===== src/rtl/mem_pkg.sv =====
// Shared widths and types for the two-port-RAM FIFO controller.
// Latency: n/a (types and constants only).
// Backpressure: n/a.
package mem_pkg;
    localparam int AW    = 9;
    localparam int DW    = 20;
    localparam int DEPTH = 2 ** AW;

    typedef logic [AW-1:0] addr_t;
    typedef logic [DW-1:0] data_t;
    typedef logic [AW:0]   cnt_t;
endpackage


===== src/rtl/mem_twoport_fifo_ctrl_if.sv =====
// Stream and RAM-port bundle for the FIFO controller; slave is the controller's view.
// Latency: n/a (wires only).
// Backpressure: in_ready/out_ready carry valid-ready flow control in each direction.
interface mem_twoport_fifo_ctrl_if;
    import mem_pkg::*;

    logic  in_valid;
    logic  in_ready;
    data_t in_data;
    logic  out_valid;
    logic  out_ready;
    data_t out_data;
    addr_t mem_ra;
    addr_t mem_wa;
    logic  mem_write;
    data_t mem_d;
    data_t mem_q;
    cnt_t  count;

    modport slave (
        input  in_valid, in_data, out_ready, mem_q,
        output in_ready, out_valid, out_data, mem_ra, mem_wa, mem_write, mem_d, count
    );

    modport master (
        output in_valid, in_data, out_ready, mem_q,
        input  in_ready, out_valid, out_data, mem_ra, mem_wa, mem_write, mem_d, count
    );
endinterface


===== src/rtl/mem_twoport_fifo_ctrl_fifo_out_buf.sv =====
// Two-entry output buffer that catches RAM read data; entry 0 is always the head.
// Latency: pushed word is visible on dout the cycle after the push edge.
// Backpressure: none internally; the caller must never push into a full buffer without popping.
module fifo_out_buf
    import mem_pkg::*;
(
    input  logic       clk,
    input  logic       reset,
    input  logic       push,
    input  data_t      din,
    input  logic       pop,
    output data_t      dout,
    output logic [1:0] cnt
);
    data_t      e0_q, e0_d;
    data_t      e1_q, e1_d;
    logic [1:0] cnt_q, cnt_d;

    // Next-state: shift on pop, fill the first free slot on push.
    always_comb begin
        e0_d  = e0_q;
        e1_d  = e1_q;
        cnt_d = cnt_q;
        case ({push, pop})
            2'b10: begin
                if (cnt_q == 2'd0) e0_d = din;
                else               e1_d = din;
                cnt_d = cnt_q + 2'd1;
            end
            2'b01: begin
                e0_d  = e1_q;
                cnt_d = cnt_q - 2'd1;
            end
            2'b11: begin
                if (cnt_q == 2'd1) begin
                    e0_d = din;
                end else begin
                    e0_d = e1_q;
                    e1_d = din;
                end
            end
            default: ;
        endcase
    end

    // State registers, cleared by the asynchronous reset.
    always_ff @(posedge clk or posedge reset) begin
        if (reset) begin
            e0_q  <= '0;
            e1_q  <= '0;
            cnt_q <= 2'd0;
        end else begin
            e0_q  <= e0_d;
            e1_q  <= e1_d;
            cnt_q <= cnt_d;
        end
    end

    assign dout = e0_q;
    assign cnt  = cnt_q;
endmodule


===== src/rtl/mem_twoport_fifo_ctrl.sv =====
// FIFO controller around an external 512x20 two-port RAM, one RAM op (write or read) per cycle.
// Latency: word accepted at edge E0 appears on out_valid after edge E2.
// Backpressure: in_ready drops when the RAM is full or a read wins arbitration; output stalls are absorbed by a 2-entry buffer.
module mem_twoport_fifo_ctrl
    import mem_pkg::*;
(
    input  logic                   clk,
    input  logic                   reset,
    mem_twoport_fifo_ctrl_if.slave bus
);
    addr_t      wr_ptr_q, wr_ptr_d;
    addr_t      rd_ptr_q, rd_ptr_d;
    cnt_t       mem_cnt_q, mem_cnt_d;
    cnt_t       count_q, count_d;
    logic       pend_q, pend_d;
    logic       rd_turn_q, rd_turn_d;

    logic [1:0] ob_cnt;
    data_t      ob_dout;
    logic [2:0] ob_room;
    logic       pop;
    logic       fetch_needed;
    logic       rd_issue;
    logic       in_ready_c;
    logic       wr_accept;

    // Arbitration: a read is needed only if its data will still fit in the buffer
    // after this cycle's pop and any read already in flight; reads and writes take turns.
    always_comb begin
        pop          = (ob_cnt != 2'd0) && bus.out_ready;
        ob_room      = {1'b0, ob_cnt} - {2'b00, pop} + {2'b00, pend_q};
        fetch_needed = (mem_cnt_q != '0) && (ob_room < 3'd2);
        rd_issue     = fetch_needed && (rd_turn_q || !bus.in_valid);
        in_ready_c   = !reset && (mem_cnt_q != cnt_t'(DEPTH)) && !rd_issue;
        wr_accept    = bus.in_valid && in_ready_c;
    end

    // Pointer, occupancy and turn-flag updates; accept and read issue are mutually exclusive.
    always_comb begin
        wr_ptr_d  = wr_ptr_q;
        rd_ptr_d  = rd_ptr_q;
        mem_cnt_d = mem_cnt_q;
        rd_turn_d = rd_turn_q;
        pend_d    = rd_issue;
        count_d   = count_q + cnt_t'(wr_accept) - cnt_t'(pop);
        if (wr_accept) begin
            wr_ptr_d  = wr_ptr_q + addr_t'(1);
            mem_cnt_d = mem_cnt_q + cnt_t'(1);
            rd_turn_d = 1'b1;
        end else if (rd_issue) begin
            rd_ptr_d  = rd_ptr_q + addr_t'(1);
            mem_cnt_d = mem_cnt_q - cnt_t'(1);
            rd_turn_d = 1'b0;
        end
    end

    // State registers; reset discards everything except the RAM contents.
    always_ff @(posedge clk or posedge reset) begin
        if (reset) begin
            wr_ptr_q  <= '0;
            rd_ptr_q  <= '0;
            mem_cnt_q <= '0;
            count_q   <= '0;
            pend_q    <= 1'b0;
            rd_turn_q <= 1'b0;
        end else begin
            wr_ptr_q  <= wr_ptr_d;
            rd_ptr_q  <= rd_ptr_d;
            mem_cnt_q <= mem_cnt_d;
            count_q   <= count_d;
            pend_q    <= pend_d;
            rd_turn_q <= rd_turn_d;
        end
    end

    // RAM read data from last cycle's read lands in the output buffer at this edge.
    fifo_out_buf u_out_buf (
        .clk   (clk),
        .reset (reset),
        .push  (pend_q),
        .din   (bus.mem_q),
        .pop   (pop),
        .dout  (ob_dout),
        .cnt   (ob_cnt)
    );

    assign bus.in_ready  = in_ready_c;
    assign bus.mem_write = wr_accept;
    assign bus.mem_wa    = wr_ptr_q;
    assign bus.mem_ra    = rd_ptr_q;
    assign bus.mem_d     = bus.in_data;
    assign bus.out_valid = (ob_cnt != 2'd0);
    assign bus.out_data  = ob_dout;
    assign bus.count     = count_q;
endmodule


===== src/flat_wrapper.sv =====
// flat-port wrapper written by rule: the top's interface ports become plain ports
module mem_twoport_fifo_ctrl_flat import mem_pkg::*;
  (clk, reset, bus_in_valid, bus_in_data, bus_out_ready, bus_mem_q, bus_in_ready, bus_out_valid, bus_out_data, bus_mem_ra, bus_mem_wa, bus_mem_write, bus_mem_d, bus_count);
  mem_twoport_fifo_ctrl_if bus_i ();
  input  logic clk;
  input  logic reset;
  input wire logic [$bits(bus_i.in_valid)-1:0] bus_in_valid;
  input wire logic [$bits(bus_i.in_data)-1:0] bus_in_data;
  input wire logic [$bits(bus_i.out_ready)-1:0] bus_out_ready;
  input wire logic [$bits(bus_i.mem_q)-1:0] bus_mem_q;
  output wire logic [$bits(bus_i.in_ready)-1:0] bus_in_ready;
  output wire logic [$bits(bus_i.out_valid)-1:0] bus_out_valid;
  output wire logic [$bits(bus_i.out_data)-1:0] bus_out_data;
  output wire logic [$bits(bus_i.mem_ra)-1:0] bus_mem_ra;
  output wire logic [$bits(bus_i.mem_wa)-1:0] bus_mem_wa;
  output wire logic [$bits(bus_i.mem_write)-1:0] bus_mem_write;
  output wire logic [$bits(bus_i.mem_d)-1:0] bus_mem_d;
  output wire logic [$bits(bus_i.count)-1:0] bus_count;
  assign bus_i.in_valid = bus_in_valid;
  assign bus_i.in_data = bus_in_data;
  assign bus_i.out_ready = bus_out_ready;
  assign bus_i.mem_q = bus_mem_q;
  assign bus_in_ready = bus_i.in_ready;
  assign bus_out_valid = bus_i.out_valid;
  assign bus_out_data = bus_i.out_data;
  assign bus_mem_ra = bus_i.mem_ra;
  assign bus_mem_wa = bus_i.mem_wa;
  assign bus_mem_write = bus_i.mem_write;
  assign bus_mem_d = bus_i.mem_d;
  assign bus_count = bus_i.count;
  mem_twoport_fifo_ctrl u_core (.clk(clk), .reset(reset), .bus(bus_i));
endmodule

===== config.mk =====
export PLATFORM = asap7
export DESIGN_NAME = mem_twoport_fifo_ctrl_flat
export DESIGN_NICKNAME = d
export VERILOG_FILES = /design/src/rtl/mem_pkg.sv /design/src/rtl/mem_twoport_fifo_ctrl_if.sv /design/src/rtl/mem_twoport_fifo_ctrl_fifo_out_buf.sv /design/src/rtl/mem_twoport_fifo_ctrl.sv /design/src/flat_wrapper.sv
export SDC_FILE = /design/constraint.sdc
export NUM_CORES = 1
export LEC_CHECK = 0
export BUFFER_PORTS_ARGS = -buffer_cell BUFx2_ASAP7_75t_R
export CORE_ASPECT_RATIO = 0.75
export CORE_UTILIZATION = 35
export CORNER = BC
export DETAILED_ROUTE_END_ITERATION = 8
export PLACE_DENSITY = 0.59
export SLEW_MARGIN = 10
export SYNTH_ARGS = -nofsm -noshare
export SYNTH_HDL_FRONTEND = slang
export SYNTH_SLANG_ARGS = --single-unit

===== constraint.sdc =====
# times in ps, capacitances in fF
create_clock -name clk -period 370 [get_ports clk]
set_input_delay 18.5 -clock clk [delete_from_list [all_inputs] [get_ports clk]]
set_output_delay 18.5 -clock clk [all_outputs]
set_load 2 [all_outputs]

===== asap7_excerpts/config.mk =====
# Excerpt of asap7/config.mk
# The design's config.mk overrides what is set with ?=.
export DONT_USE_CELLS          = *x1p*_ASAP7* *xp*_ASAP7*
export DONT_USE_CELLS          += SDF* ICG*
export MIN_ROUTING_LAYER       ?= M2
export MIN_CLK_ROUTING_LAYER   ?= M4
export MAX_ROUTING_LAYER       ?= M7

===== asap7_excerpts/tech.lef =====
# Excerpt of asap7/lef/asap7_tech_1x_201209.lef
LAYER M1
  TYPE ROUTING ;
  DIRECTION VERTICAL ;
  PITCH 0.036 ;
  WIDTH 0.018 ;
END M1
LAYER M2
  TYPE ROUTING ;
  DIRECTION HORIZONTAL ;
  WIDTH 0.018 ;
  PITCH 0.045 0.036 ;
END M2
LAYER M3
  TYPE ROUTING ;
  DIRECTION VERTICAL ;
  PITCH 0.036 ;
  WIDTH 0.018 ;
END M3
LAYER M4
  TYPE ROUTING ;
  DIRECTION HORIZONTAL ;
  PITCH 0.048 ;
  WIDTH 0.024 ;
END M4
LAYER M5
  TYPE ROUTING ;
  DIRECTION VERTICAL ;
  PITCH 0.048 ;
  WIDTH 0.024 ;
END M5
LAYER M6
  TYPE ROUTING ;
  DIRECTION HORIZONTAL ;
  PITCH 0.064 ;
  WIDTH 0.032 ;
END M6
LAYER M7
  TYPE ROUTING ;
  DIRECTION VERTICAL ;
  PITCH 0.064 ;
  WIDTH 0.032 ;
  TYPE ROUTING ;
  DIRECTION VERTICAL ;
END M7
# Excerpt of asap7/lef/asap7sc7p5t_28_R_1x_220121a.lef
SITE asap7sc7p5t
  CLASS CORE ;
  SIZE 0.054 BY 0.270 ;
END asap7sc7p5t

===== asap7_excerpts/setRC.tcl =====
# Excerpt of asap7/setRC.tcl
# kohm/um and fF/um, for estimates until the routed wires are extracted.
set_layer_rc -layer M2 -resistance 4.62311E-02 -capacitance 1.84542E-01
set_layer_rc -layer M3 -resistance 3.63251E-02 -capacitance 1.53955E-01
set_layer_rc -layer M4 -resistance 2.03083E-02 -capacitance 1.89434E-01
set_layer_rc -layer M5 -resistance 1.93005E-02 -capacitance 1.71593E-01
set_layer_rc -layer M6 -resistance 1.18619E-02 -capacitance 1.76146E-01
set_layer_rc -layer M7 -resistance 1.25311E-02 -capacitance 1.47030E-01
set_wire_rc -signal -resistance 3.23151E-02 -capacitance 1.73323E-01
set_wire_rc -clock -resistance 5.13971E-02 -capacitance 1.44549E-01

===== asap7_excerpts/cells.lib =====
/* Parts of the Liberty data used for synthesis and timing (excerpt, values as in the source).
   Cells: for some kinds of gate, the type with the most instances after synthesis of run 1. It also
   covers part of the worst setup path after layout of run 1. Some of that path's arcs have their
   delay table, with only the index points near the path's slews and loads. Of an arc's conditions,
   only those that set its delay on the path are kept. Units and nominal conditions, the same in
   each file, are given once. Everything else is left out. */
/* asap7/lib/NLDM/asap7sc7p5t_AO_RVT_FF_nldm_211120.lib.gz */
library (asap7sc7p5t_AO_RVT_FF_nldm_211120) {
  delay_model : table_lookup;
  capacitive_load_unit (1,ff);
  leakage_power_unit : "1pW";
  time_unit : "1ps";
  voltage_unit : "1V";
  nom_temperature : 0;
  nom_voltage : 0.77;
  operating_conditions (PVT_0P77V_0C) {
    process : 1;
    temperature : 0;
    voltage : 0.77;
  }
  lu_table_template (delay_template_7x7_x1) {
    variable_1 : input_net_transition;
    variable_2 : total_output_net_capacitance;
  }
  cell (AO31x2_ASAP7_75t_R) {
    area : 0.23328;
    pin (Y) {
      direction : output;
      function : "(A1 * A2 * A3) + (B)";
      timing () {
        related_pin : "B";
        timing_sense : positive_unate;
        timing_type : combinational;
        when : "(A1 * A2 * !A3)";
        cell_rise (delay_template_7x7_x1) {
          index_1 ("5, 10");
          index_2 ("5.76, 11.52");
          values ( \
            "24.8646, 33.0848", \
            "26.1829, 34.3982" \
          );
        }
      }
    }
    pin (A1) {
      direction : input;
      capacitance : 1.23661;
    }
    pin (A2) {
      direction : input;
      capacitance : 1.15767;
    }
    pin (A3) {
      direction : input;
      capacitance : 1.1476;
    }
    pin (B) {
      direction : input;
      capacitance : 0.995971;
    }
  }
}
/* asap7/lib/NLDM/asap7sc7p5t_INVBUF_RVT_FF_nldm_220122.lib.gz */
library (asap7sc7p5t_INVBUF_RVT_FF_nldm_211120) {
  lu_table_template (delay_template_7x7_x1) {
    variable_1 : input_net_transition;
    variable_2 : total_output_net_capacitance;
  }
  cell (BUFx2_ASAP7_75t_R) {
    area : 0.0729;
    leakage_power () {
      value : 86.9786;
    }
    pin (Y) {
      direction : output;
      function : "A";
    }
    pin (A) {
      direction : input;
      capacitance : 0.577042;
    }
  }
  cell (BUFx3_ASAP7_75t_R) {
    area : 0.08748;
    pin (Y) {
      direction : output;
      function : "A";
      timing () {
        related_pin : "A";
        timing_sense : positive_unate;
        timing_type : combinational;
        cell_fall (delay_template_7x7_x1) {
          index_1 ("10, 20");
          index_2 ("2.88, 5.76, 11.52, 23.04");
          values ( \
            "15.4008, 18.1104, 22.91, 31.9999", \
            "18.4813, 21.196, 26.0084, 35.091" \
          );
        }
      }
    }
    pin (A) {
      direction : input;
      capacitance : 0.693513;
    }
  }
  cell (INVx1_ASAP7_75t_R) {
    area : 0.04374;
    leakage_power () {
      value : 32.6162;
    }
    pin (Y) {
      direction : output;
      function : "!A";
    }
    pin (A) {
      direction : input;
      capacitance : 0.683716;
    }
  }
}
/* asap7/lib/NLDM/asap7sc7p5t_SIMPLE_RVT_FF_nldm_211120.lib.gz */
library (asap7sc7p5t_SIMPLE_RVT_FF_nldm_250407) {
  lu_table_template (delay_template_7x7) {
    variable_1 : input_net_transition;
    variable_2 : total_output_net_capacitance;
  }
  cell (AND4x1_ASAP7_75t_R) {
    area : 0.10206;
    pin (Y) {
      direction : output;
      function : "(A * B * C * D)";
      timing () {
        related_pin : "C";
        timing_sense : positive_unate;
        timing_type : combinational;
        cell_rise (delay_template_7x7) {
          index_1 ("20, 40");
          index_2 ("2.88, 5.76");
          values ( \
            "31.1271, 39.5331", \
            "33.5261, 42.048" \
          );
        }
      }
    }
    pin (A) {
      direction : input;
      capacitance : 0.65759;
    }
    pin (B) {
      direction : input;
      capacitance : 0.613859;
    }
    pin (C) {
      direction : input;
      capacitance : 0.612111;
    }
    pin (D) {
      direction : input;
      capacitance : 0.630056;
    }
  }
  cell (NAND2x1_ASAP7_75t_R) {
    area : 0.08748;
    cell_leakage_power : 73.0228;
    leakage_power () {
      value : 73.0228;
    }
    pin (Y) {
      direction : output;
      function : "(!A) + (!B)";
    }
    pin (A) {
      direction : input;
      capacitance : 1.07898;
    }
    pin (B) {
      direction : input;
      capacitance : 1.08055;
    }
  }
  cell (OR3x1_ASAP7_75t_R) {
    area : 0.08748;
    pin (Y) {
      direction : output;
      function : "(A) + (B) + (C)";
      timing () {
        related_pin : "C";
        timing_sense : positive_unate;
        timing_type : combinational;
        cell_fall (delay_template_7x7) {
          index_1 ("40, 80");
          index_2 ("1.44, 2.88");
          values ( \
            "27.5249, 31.9081", \
            "31.6153, 36.1276" \
          );
        }
      }
    }
    pin (A) {
      direction : input;
      capacitance : 0.653695;
    }
    pin (B) {
      direction : input;
      capacitance : 0.613187;
    }
    pin (C) {
      direction : input;
      capacitance : 0.646268;
    }
  }
}
/* asap7/lib/NLDM/asap7sc7p5t_SEQ_RVT_FF_nldm_220123.lib */
library (asap7sc7p5t_SEQ_RVT_FF_nldm_220123) {
  cell (DFFASRHQNx1_ASAP7_75t_R) {
    area : 0.37908;
    leakage_power () {
      value : 190.671;
    }
    pin (QN) {
      direction : output;
      function : "IQN";
    }
    pin (CLK) {
      direction : input;
      capacitance : 0.503152;
    }
    pin (D) {
      direction : input;
      capacitance : 0.623429;
    }
    pin (RESETN) {
      direction : input;
      capacitance : 0.802909;
    }
    pin (SETN) {
      direction : input;
      capacitance : 1.16446;
    }
    ff (IQN,IQNN) {
      clear : "!SETN";
      clocked_on : "CLK";
      next_state : "!D";
      preset : "!RESETN";
    }
  }
}

The excerpt's cells in the synthesized netlist of run 1
Cells by type
  DFFASRHQNx1: number 82, area of all instances 31.085 um^2
  INVx1: number 62, area of all instances 2.712 um^2
  NAND2x1: number 49, area of all instances 4.287 um^2
  BUFx2: number 43, area of all instances 3.135 um^2
  OR3x1: number 10, area of all instances 0.875 um^2
  AND4x1: number 6, area of all instances 0.612 um^2
  BUFx3: number 3, area of all instances 0.262 um^2
  AO31x2: number 2, area of all instances 0.467 um^2
  other types (25): number 203, area of all instances 23.124 um^2
  all cells: number 460, area of all instances 66.558 um^2

Slew, load and delay along the final worst setup path of run 1
Extracted parasitics: loads include the wires, and delays are computed at the effective capacitance, not at the whole load.
Launch
  path type: register -> register
  clock arrival at the launching flip-flop: 48.5 ps
Arcs
  DFFASRHQNx1: timing arc CLK -> QN, edge in and out rise -> rise, input wire delay 0.0 ps, slew at the input 19.1 ps, output load 3.51 fF, arc delay 52.3 ps
  AND4x1: timing arc C -> Y, edge in and out rise -> rise, input wire delay 0.4 ps, slew at the input 31.8 ps, output load 4.50 fF, arc delay 37.0 ps
  AO31x2: timing arc A2 -> Y, edge in and out rise -> rise, input wire delay 0.6 ps, slew at the input 33.7 ps, output load 1.04 fF, arc delay 19.8 ps
  AO31x2: timing arc B -> Y, edge in and out rise -> rise, input wire delay 0.1 ps, slew at the input 8.5 ps, output load 6.73 fF, arc delay 26.7 ps
  NOR2x1: timing arc B -> Y, edge in and out rise -> fall, input wire delay 0.4 ps, slew at the input 26.0 ps, output load 1.68 fF, arc delay 13.1 ps
  BUFx3: timing arc A -> Y, edge in and out fall -> fall, input wire delay 0.1 ps, slew at the input 19.7 ps, output load 10.68 fF, arc delay 24.0 ps
  INVx2: timing arc A -> Y, edge in and out fall -> rise, input wire delay 0.7 ps, slew at the input 23.2 ps, output load 1.98 fF, arc delay 9.8 ps
  BUFx3: timing arc A -> Y, edge in and out rise -> rise, input wire delay 0.1 ps, slew at the input 11.9 ps, output load 10.46 fF, arc delay 21.6 ps
  FAx1: timing arc CI -> CON, edge in and out rise -> fall, input wire delay 2.4 ps, slew at the input 26.6 ps, output load 5.03 fF, arc delay 35.1 ps
  OR3x1: timing arc C -> Y, edge in and out fall -> fall, input wire delay 0.4 ps, slew at the input 57.2 ps, output load 2.03 fF, arc delay 31.0 ps
  OR4x1: timing arc C -> Y, edge in and out fall -> fall, input wire delay 0.1 ps, slew at the input 16.2 ps, output load 0.72 fF, arc delay 27.0 ps
  AO21x1: timing arc A2 -> Y, edge in and out fall -> fall, input wire delay 0.1 ps, slew at the input 9.8 ps, output load 1.12 fF, arc delay 16.0 ps
  XOR2x2: timing arc B -> Y, edge in and out fall -> rise, input wire delay 0.1 ps, slew at the input 9.1 ps, output load 0.67 fF, arc delay 23.7 ps
At the end point
  arrival: 391.2 ps
  data required time: 407.9 ps
  setup slack: 16.7 ps

==> results of run 1 <==
-- flip-flops by register name, indices dropped and copies added (netlist names) --
name / cells
u_core.u_out_buf.dout: 20
u_core.bus.count: 10
u_core.mem_cnt_q: 10
u_core.u_out_buf.cnt: 2
u_core.bus.mem_ra: 9
u_core.rd_turn_q: 1
u_core.bus.mem_wa: 9
u_core.u_out_buf.e1_q: 20
u_core.pend_q: 1
-- path summary, 6_finish.rpt --
path,slack (ps),end,depth (start not counted),startpoint
worst max-delay path,17,u_core.mem_cnt_q[8],12,u_core.mem_cnt_q[7]
worst min-delay path,3,u_core.bus.count[3],3,reset
worst max register to register,17,u_core.mem_cnt_q[8],12,u_core.mem_cnt_q[7]
worst min register to register,42,u_core.rd_turn_q,1,u_core.rd_turn_q
max in group asynchronous,260,u_core.u_out_buf.e1_q[9],4,reset
min in group clk,4,u_core.bus.count[3],3,bus_in_valid
-- routing by layer --
metal	share of wire, %	vias up	wire length (microns)	track usage [%]
M7	0	-	0	0
M4	8.5	80	107	2.83
M3	46	214	580	11.9
M6	0	0	0	0.0501
M1	-	1743	-	-
M2	42	2579	527	15.0
M5	3.8	4	48	2.12
-- repair_timing --
action	CTS	global route
hold buffers	41	0
setup buffers	0	0
hold endpoints to repair	32	0
gates resized for setup	0	0
-- area by class of cell --
| type | count | area share (%) |
|---|---|---|
| flip-flops and latches | 82 | 38.9 |
| multi-input cells | 266 | 36.3 |
| repair buffers | 126 | 11.7 |
| tie cells | 82 | 4.49 |
| inverters | 63 | 3.48 |
| well taps | 86 | 3.14 |
| clock buffers | 11 | 1.66 |
| clock inverters | 4 | 0.383 |
-- kinds of logic after synthesis --
kind of cell	count (synthesis)	synth area share, %
adder cells (fa/ha/maj)	2	0.613
AO/OA/AOI/OAI	109	17.4
XOR/XNOR	37	8.94
flip-flops	82	46.7
AND/OR/NAND/NOR	118	16.6
other	1	0.0657
buffers and inverters	111	9.66
-- layout by cell type, fill, tap and decap left out, types with 3 or more instances in the layout --
| master | netlist | final |
|---|---|---|
| AND2x2 | 13 | 13 |
| AND3x1 | 7 | 7 |
| AND4x1 | 6 | 6 |
| AO21x1 | 33 | 33 |
| AO32x1 | 5 | 5 |
| AOI21x1 | 3 | 3 |
| BUFx2 | 43 | 115 |
| BUFx3 | 3 | 11 |
| BUFx4 | 0 | 9 |
| DFFASRHQNx1 | 82 | 82 |
| INVx1 | 62 | 61 |
| INVx3 | 0 | 3 |
| NAND2x1 | 49 | 49 |
| NOR2x1 | 11 | 11 |
| OA211x2 | 22 | 22 |
| OA21x2 | 31 | 31 |
| OAI21x1 | 10 | 10 |
| OR2x2 | 4 | 4 |
| OR3x1 | 10 | 10 |
| OR4x1 | 8 | 8 |
| OR5x1 | 7 | 7 |
| TIEHIx1 | 1 | 82 |
| XNOR2x2 | 35 | 35 |
-- critical path, cell delays in order, from the launching register on --
cell         delay [ps]
DFFASRHQNx1          52
AND4x1               37
AO31x2               20
AO31x2               27
NOR2x1               13
BUFx3                24
INVx2                10
BUFx3                22
FAx1                 35
OR3x1                31
OR4x1                27
AO21x1               16
XOR2x2               24
-- per-stage QoR --
step           utilization (%)  std cells
5_1_grt                   43.4        720
3_3_place_gp              40.9        664
3_5_place_dp              40.9        664
4_1_cts                   43.4        720
2_1_floorplan                -        541
6_report                  43.4        720
-- power groups by stage --
stage | combinational (uW) | clock [uW] | sequential (uW)
floorplan | 969 | 0 | 711
global placement | 1090 | 0 | 755
detailed placement | 1090 | 0 | 759
CTS | 1110 | 217 | 748
global route | 1160 | 225 | 763
finish | 1100 | 211 | 748
==> results.yml, run 1 <==
drt:
  wirelength_microns: 1260
  firstDrtPassIters: 4
  drt_iter0_drc: 103
  num_vias: 4620
  drt-wirelength-per-cell_microns: 1.75
  drc: 0
  via_per_inst: 6.42
  antenna_left: 0
clocking:
  htreeDepth: 3
  cts.path.max_buffers: 2
  cts.sinks: 82
  cts_buffers: 9
  cts.clk_slew.worst_paths_ps: 20
  clockRootBuffer: "BUFx4"
  clock_latency_ps: 50
  cts_tree: "built"
floorplan:
  die-area_sq_um: 250
  start_util_pct: 36.1
  num_rows: 43
  io_pins: 115
  die_w_microns: 17.9
  core_sq_um: 184
  dieHeight_microns: 13.9
placement:
  placed_cell_area_sq_um: 75.3
  port_buffers: 74
  dp_worst_setup_slack_ps: 20.1
  post-dp-hpwl_microns: 880
  place.gp.congestion: 0.514
pwr:
  irDropWorstVdd_uv: 9260
  cellLeakagePower_uw: 0.0395
  intPower_uw: 1280
  comb_power_share_pct: 53.4
  pwr-share-clk_pct: 10.2
  netSwitchingFraction_pct: 37.8
  p_per_area_nw_per_um2: 25700
  seqPwrFrac_pct: 36.3
  finalPower_uw: 2060
  p_switching_uw: 778
synthesis:
  ys_seq_area_share_pct: 46.7
  yosysMostFrequentCell: "DFFASRHQNx1"
  synth_top_area_share_pct: 46.7
  synth.area.top_cells: "DFFASRHQNx1 47%, XNOR2x2 8.4%, NAND2x1 6.4%"
  synth_top_area_cell: "DFFASRHQNx1"
  syn_avg_cell_area_sq_um: 0.145
  ys_types: 33
  netlist_top_cells_count: "82 x DFFASRHQNx1, 62 x INVx1, 49 x NAND2x1"
  synth.cell_area_sq_um: 66.6
  async_reset_ff_share_pct: 100
  synthFlopType: "DFFASRHQNx1"
  synth_seq_cells: 82
  yosys_warnings: 1
  syn_inst: 460
global_routing:
  grt_pass1_vias: 4446
  globalRouteTotalUtil_pct: 6.46
  overflow: 0
  grt_start_max_net_pins: 45
  grt_pass1_wl_microns: 2110
final_layout:
  syn2layout_area_growth_pct: 20.1
  fin_area_sq_um: 79.9
  n_fill_cell: 963
  seqCellArea_sq_um: 31.1
  n_antenna_cell: 0
  fin_nets: 676
  multi_input_area_sq_um: 29.0
  drive_above_1_share_pct: 39.7
setup_path:
  worstPathRequired_ps: 408
  start_kind: "flop"
  worst-setup-path-type: "reg2reg"
  cp_data_arrival_time_ps: 391
  critPathCaptureType: "flop"
  path_max_fanout: 12
timing:
  tightest_slew_ps: 154
  slew_headroom_pct: 51.8
  setup_viol: 0
  setup-tns-final_ps: 0
  clock.fmax_ghz: 2.83
  setup_ws_ps: 16.7
  maxSlewViolCount: 0
  finalHoldWorstSlack_ps: 3.04
  fin_crit_ps: 353
  rsz0062_at_grt: "no"
  skew_ps: 4.41
  hold_viol: 0
  period_share_pct: 95.5
status:
  status: "completed"
run:
  maxCapViolCount: 0
min_path:
  min_path_type: "in2async"
Note: power is estimated with default switching activity, not from simulation.
==> inputs of run 2 (changes only) <==
==> constraint.sdc (replaced) <==
# times in ps, capacitances in fF
create_clock -name clk -period 370 [get_ports clk]
set_input_delay 37 -clock clk [delete_from_list [all_inputs] [get_ports clk]]
set_output_delay 37 -clock clk [all_outputs]
set_load 2 [all_outputs]
==> run 2 against run 1 <==
Largest power group unchanged. Final cell count fell by 3.3%. Critical path type unchanged. Global-route usage fell by 0.27 points. Combinational power barely moved. Clock skew fell by 1.1 ps. Power fell by 0.14%. Worst hold slack improved by 0.32 ps. Setup slack improved by 2.9 ps. Flip-flop and latch count did not move. Die area did not move. Register-to-register slack improved by 3 ps. Fmax rose by 0.82%.
==> results.yml, run 2 (synthesis gave the netlist of run 1 again) <==
status:
  status: "completed"
pwr:
  seqPwrFrac_pct: 36.3
  netSwitchingFraction_pct: 38.0
  p_switching_uw: 780
  finalPower_uw: 2060
  cellLeakagePower_uw: 0.0385
  pwr-share-clk_pct: 10.2
  comb_power_share_pct: 53.5
  irDropWorstVdd_uv: 10600
  p_per_area_nw_per_um2: 26300
  intPower_uw: 1280
clocking:
  post_cts_resized: 0
  clockRootBuffer: "BUFx4"
  cts_buffers: 9
  cts.path.max_buffers: 2
  cts.sinks: 82
  clock_latency_ps: 48
  htreeDepth: 3
  cts.clk_slew.worst_paths_ps: 19
  cts_tree: "built"
setup_path:
  ff2ff_setup_slack_ps: 20
  cp_data_arrival_time_ps: 386
  worstPathRequired_ps: 406
  r2r-end: "u_core.bus.count[8]"
  critPathSlowestCell: "DFFASRHQNx1"
  slowest_delay_ps: 52
  path_cells: "AND4x1, AO31x2, AO31x2, NOR2x1, BUFx3, INVx2, NAND2x1, FAx1, OA21x2, AO21x1, AND4x1, OA21x2, AO21x1, XNOR2x2"
  worst-setup-path-type: "reg2reg"
  r2r_cells: 14
  r2r-start: "u_core.mem_cnt_q[7]"
  start_kind: "flop"
  path_max_fanout: 12
  critPathCaptureType: "flop"
timing:
  maxSlewViolCount: 0
  slew_headroom_pct: 49.1
  setup-tns-final_ps: 0
  tightest_slew_ps: 163
  hold_viol: 0
  setup_viol: 0
  rsz0062_at_grt: "no"
  fin_crit_ps: 350
  skew_ps: 3.28
  period_share_pct: 94.7
  clock.fmax_ghz: 2.85
drt:
  wirelength_microns: 1240
  num_vias: 4501
  via_per_inst: 6.47
  drc: 0
  antenna_left: 0
  firstDrtPassIters: 2
  drt-wirelength-per-cell_microns: 1.79
  drt_iter0_drc: 121
global_routing:
  overflow: 0
  globalRouteTotalUtil_pct: 6.18
  grt_start_max_net_pins: 43
  grt_pass1_wl_microns: 2010
  grt_pass1_vias: 4157
final_layout:
  final_common_cell: "BUFx2"
  n_antenna_cell: 0
  fin_nets: 651
  n_fill_cell: 946
  fin_area_sq_um: 78.2
  layout_common_cells: "90 x BUFx2, 82 x DFFASRHQNx1, 82 x TIEHIx1"
  drive_above_1_share_pct: 37.4
  syn2layout_area_growth_pct: 17.5
  fin_cells: 696
  fin_util_pct: 42.4
floorplan:
  die_w_microns: 17.9
  num_rows: 43
  die-area_sq_um: 250
  core_sq_um: 184
  io_pins: 115
  start_util_pct: 36.1
  dieHeight_microns: 13.9
min_path:
  hold-path-cell-count: 2
  hold_path_end: "u_core.u_out_buf.e1_q[18]"
  hp-start: "bus_mem_q[18]"
  min_path_type: "in2reg"
placement:
  dp_cells: 665
  placed_cell_area_sq_um: 75.5
  port_buffers: 74
  place.gp.congestion: 0.520
  post-dp-hpwl_microns: 875
run:
  maxCapViolCount: 0
## run 2: changes by cell type in the layout (fill, tap and decap cells not counted)
cell	previous run	this run
BUFx6f	0	1
BUFx8	1	2
BUFx12	1	0
BUFx2	115	90
## run 2: worst max-delay path, delay by kind of cell, from the launching register on
family                   cells  cell delay, ps
AO/OA/AOI/OAI                6             115
AND/OR/NAND/NOR              4              82
flip-flops                   1              52
buffers and inverters        2              34
adder cells (fa/ha/maj)      1              32
XOR/XNOR                     1              21
## run 2: how the worst max path moves through the flow
stage	start	slack [ps]	endpoint
6_report	u_core.mem_cnt_q[7]	20	u_core.bus.count[8]
5_1_grt	u_core.mem_cnt_q[7]	6	u_core.bus.count[8]
4_1_cts	u_core.mem_cnt_q[7]	18	u_core.bus.count[8]
3_5_place_dp	u_core.mem_cnt_q[7]	21	u_core.bus.count[8]
3_3_place_gp	u_core.mem_cnt_q[7]	27	u_core.bus.count[8]
2_1_floorplan	u_core.mem_cnt_q[3]	2	u_core.bus.count[8]
## run 2: metrics by stage
step	setup WS (ps)	hold slack, ps
final	19.6	3.36
after global routing	5.84	0.305
after CTS	18.4	0.00576
after detailed placement	21.5	42.0
after global placement	26.9	42.2
after floorplan	2.34	40.0
## run 2: power by group through the flow
stage | clock network, uW | logic (uW) | registers [uW]
floorplan | 0 | 969 | 711
global placement | 0 | 1090 | 754
detailed placement | 0 | 1100 | 757
CTS | 214 | 1100 | 746
global route | 224 | 1150 | 759
finish | 209 | 1100 | 746
## run 2: timing repair
item,4_1_cts,5_1_grt
setup buffers,0,0
endpoints found under the hold margin,1,14
endpoints found under the setup margin,0,0
hold buffers,1,14
## run 2: layer usage
layer  share of wire [%]  vias to the layer above  global-route usage, %  wire length, microns
M1                     -                     1694                      -                     -
M2                    43                     2523                   14.6                   537
M3                    46                      201                   11.1                   567
M4                   7.5                       79                   2.72                    93
M5                   3.5                        4                   2.08                    44
M6                     0                        0                 0.0501                     0
M7                     0                        -                      0                     0
## run 2: layout make-up
cell class | count | area, sq um | area share, %
multi-input cells | 266 | 29.0 | 37.1
inverters | 63 | 2.78 | 3.56
clock buffers | 12 | 1.34 | 1.72
tie cells | 82 | 3.59 | 4.59
well taps | 86 | 2.51 | 3.21
flip-flops and latches | 82 | 31.1 | 39.7
clock inverters | 4 | 0.306 | 0.391
repair buffers | 101 | 7.60 | 9.71
==> inputs of run 3 (changes only) <==
- SETUP_SLACK_MARGIN: default -> 50.0
==> run 3 against run 2 <==
Clock-buffer cell count up 1. Non-clock buffer count grew 8. Power rose by 2.5%. Sequential share of layout area fell by 0.53 points.
==> results.yml, run 3 (synthesis gave the netlist of run 1 again) <==
setup_path:
  worstPathRequired_ps: 405
  worst_path_dominant_cell_family: "compound AO/OA/AOI/OAI gates"
  critPathSlowestCell: "DFFASRHQNx1"
  crit_buf_inv: 0
  r2r_cells: 13
  start_kind: "flop"
  path_max_fanout: 6
  ff2ff_setup_slack_ps: 50
  cp_data_arrival_time_ps: 355
  worst-setup-path-type: "reg2reg"
  slowest_delay_ps: 46
  r2r-end: "u_core.bus.count[8]"
  r2r-start: "u_core.mem_cnt_q[0]"
  critPathCaptureType: "flop"
  path_cells: "AND5x2, AO31x2, AO31x2, NOR2x2, XNOR2x2, NOR2x1, FAx1, OA21x2, AO21x1, AND4x1, OA21x2, AO21x1, XNOR2x2"
final_layout:
  fin_cells: 704
  final_common_cell: "BUFx2"
  seqCellArea_sq_um: 31.1
  drive_above_1_share_pct: 38.5
  multi_input_area_sq_um: 29.1
  fin_nets: 659
  layout_common_cells: "90 x BUFx2, 82 x DFFASRHQNx1, 82 x TIEHIx1"
  n_fill_cell: 938
  syn2layout_area_growth_pct: 19.1
  n_antenna_cell: 0
timing:
  maxSlewViolCount: 0
  tightest_slew_ps: 156
  period_share_pct: 86.6
  clock.fmax_ghz: 3.12
  slew_headroom_pct: 51.3
  skew_ps: 3.46
  setup_viol: 0
  rsz0062_at_grt: "yes"
  fin_crit_ps: 320
  hold_viol: 0
  setup-tns-final_ps: 0
floorplan:
  die-area_sq_um: 250
  start_util_pct: 36.1
  num_rows: 43
  dieHeight_microns: 13.9
  core_sq_um: 184
  die_w_microns: 17.9
  io_pins: 115
min_path:
  hold-path-cell-count: 2
  hp-start: "bus_mem_q[7]"
  min_path_type: "in2reg"
  hold_path_end: "u_core.u_out_buf.e1_q[7]"
pwr:
  seqPwrFrac_pct: 35.4
  intPower_uw: 1320
  irDropWorstVdd_uv: 10100
  p_per_area_nw_per_um2: 26600
  pwr-share-clk_pct: 11.0
  finalPower_uw: 2110
  netSwitchingFraction_pct: 37.4
  cellLeakagePower_uw: 0.0395
  p_switching_uw: 787
  comb_power_share_pct: 53.6
clocking:
  clockRootBuffer: "BUFx4"
  cts.path.max_buffers: 2
  cts_buffers: 9
  cts.sinks: 82
  clock_latency_ps: 48
  cts_tree: "built"
  htreeDepth: 3
  cts.clk_slew.worst_paths_ps: 19
drt:
  via_per_inst: 6.43
  antenna_left: 0
  m4_length_microns: 104
  wl_m2_microns: 531
  wl_m3_microns: 564
  firstDrtPassIters: 2
  drt-wirelength-per-cell_microns: 1.78
  drt_iter0_drc: 84
  num_vias: 4525
  wirelength_microns: 1250
  drc: 0
status:
  status: "completed"
global_routing:
  globalRouteTotalUtil_pct: 6.25
  grt_pass1_wl_microns: 2010
  grt_start_max_net_pins: 43
  overflow: 0
  grt_pass1_vias: 4128
placement:
  place.gp.congestion: 0.512
  post-dp-hpwl_microns: 881
  port_buffers: 74
  dp_cells: 665
run:
  maxCapViolCount: 0
-- run 3: cell types whose count changed in the layout (fill, tap and decap cells not counted) --
| cell | change |
|---|---|
| BUFx6f | +1 |
| INVx3 | -1 |
| BUFx12 | +2 |
| BUFx3 | +7 |
| NOR2x1 | -1 |
| NOR2x2 | +1 |
| AND4x1 | -1 |
| AND4x2 | +1 |
| BUFx8 | -1 |
-- run 3: power groups by stage --
stage	registers, uW	clock network, uW	logic [uW]
after floorplan	711	0	970
after global placement	754	0	1090
after detailed placement	757	0	1100
after CTS	746	237	1130
after global routing	757	246	1180
final	746	232	1130
-- run 3: how the worst max path moves through the flow --
stage                                    from             endpoint  cells past startpoint
after global routing      u_core.mem_cnt_q[0]  u_core.bus.count[8]                     13
after detailed placement  u_core.mem_cnt_q[7]  u_core.bus.count[8]                     14
final                     u_core.mem_cnt_q[0]  u_core.bus.count[8]                     13
after floorplan           u_core.mem_cnt_q[0]  u_core.bus.count[8]                     15
after CTS                 u_core.mem_cnt_q[3]  u_core.bus.count[8]                     13
after global placement    u_core.mem_cnt_q[7]  u_core.bus.count[8]                     14
-- run 3: worst register-to-register path: stages, from the launching register on --
cell and delay (ps):
DFFASRHQNx1 46, AND5x2 38, AO31x2 18, AO31x2 22, NOR2x2 10, XNOR2x2 24
NOR2x1 12, FAx1 28, OA21x2 24, AO21x1 15, AND4x1 23, OA21x2 16
AO21x1 12, XNOR2x2 21
-- run 3: through the flow --
stage | cell area [sq um] | setup WS [ps] | util, % | hold WS (ps)
2_1_floorplan | 70.3 | 8.00 | - | 40.0
3_3_place_gp | 75.5 | 30.9 | 41.0 | 42.4
6_report | 79.3 | 49.5 | 43.0 | 3.36
5_1_grt | 79.3 | 40.7 | 43.0 | 0.137
3_5_place_dp | 75.5 | 26.2 | 41.0 | 42.3
4_1_cts | 78.1 | 46.8 | 42.4 | 0.0288
-- run 3: repair_timing --
item / in CTS / in global routing
endpoints found under the hold margin: 1 / 14
setup buffers: 6 / 2
setup endpoints to repair: 3 / 1
pin swaps: 3 / 3
hold buffers: 1 / 14
resized for setup: 2 / 0
-- run 3: cell type report --
| type | instances | area share, % |
|---|---|---|
| clock inverters | 3 | 0.294 |
| multi-input cells | 266 | 36.7 |
| repair buffers | 109 | 10.5 |
| clock buffers | 13 | 2.06 |
| well taps | 86 | 3.16 |
| flip-flops and latches | 82 | 39.2 |
| inverters | 63 | 3.51 |
| tie cells | 82 | 4.53 |
-- run 3: layer usage --
metal / GRT usage (%) / part of all wire, % / vias to the layer above
M1: - / - / 1711
M4: 2.66 / 8.3 / 82
M5: 2.18 / 3.9 / 2
M7: 0 / 0 / -
M3: 11.4 / 45 / 247
M6: 0.0251 / 0 / 0
M2: 14.7 / 42 / 2483
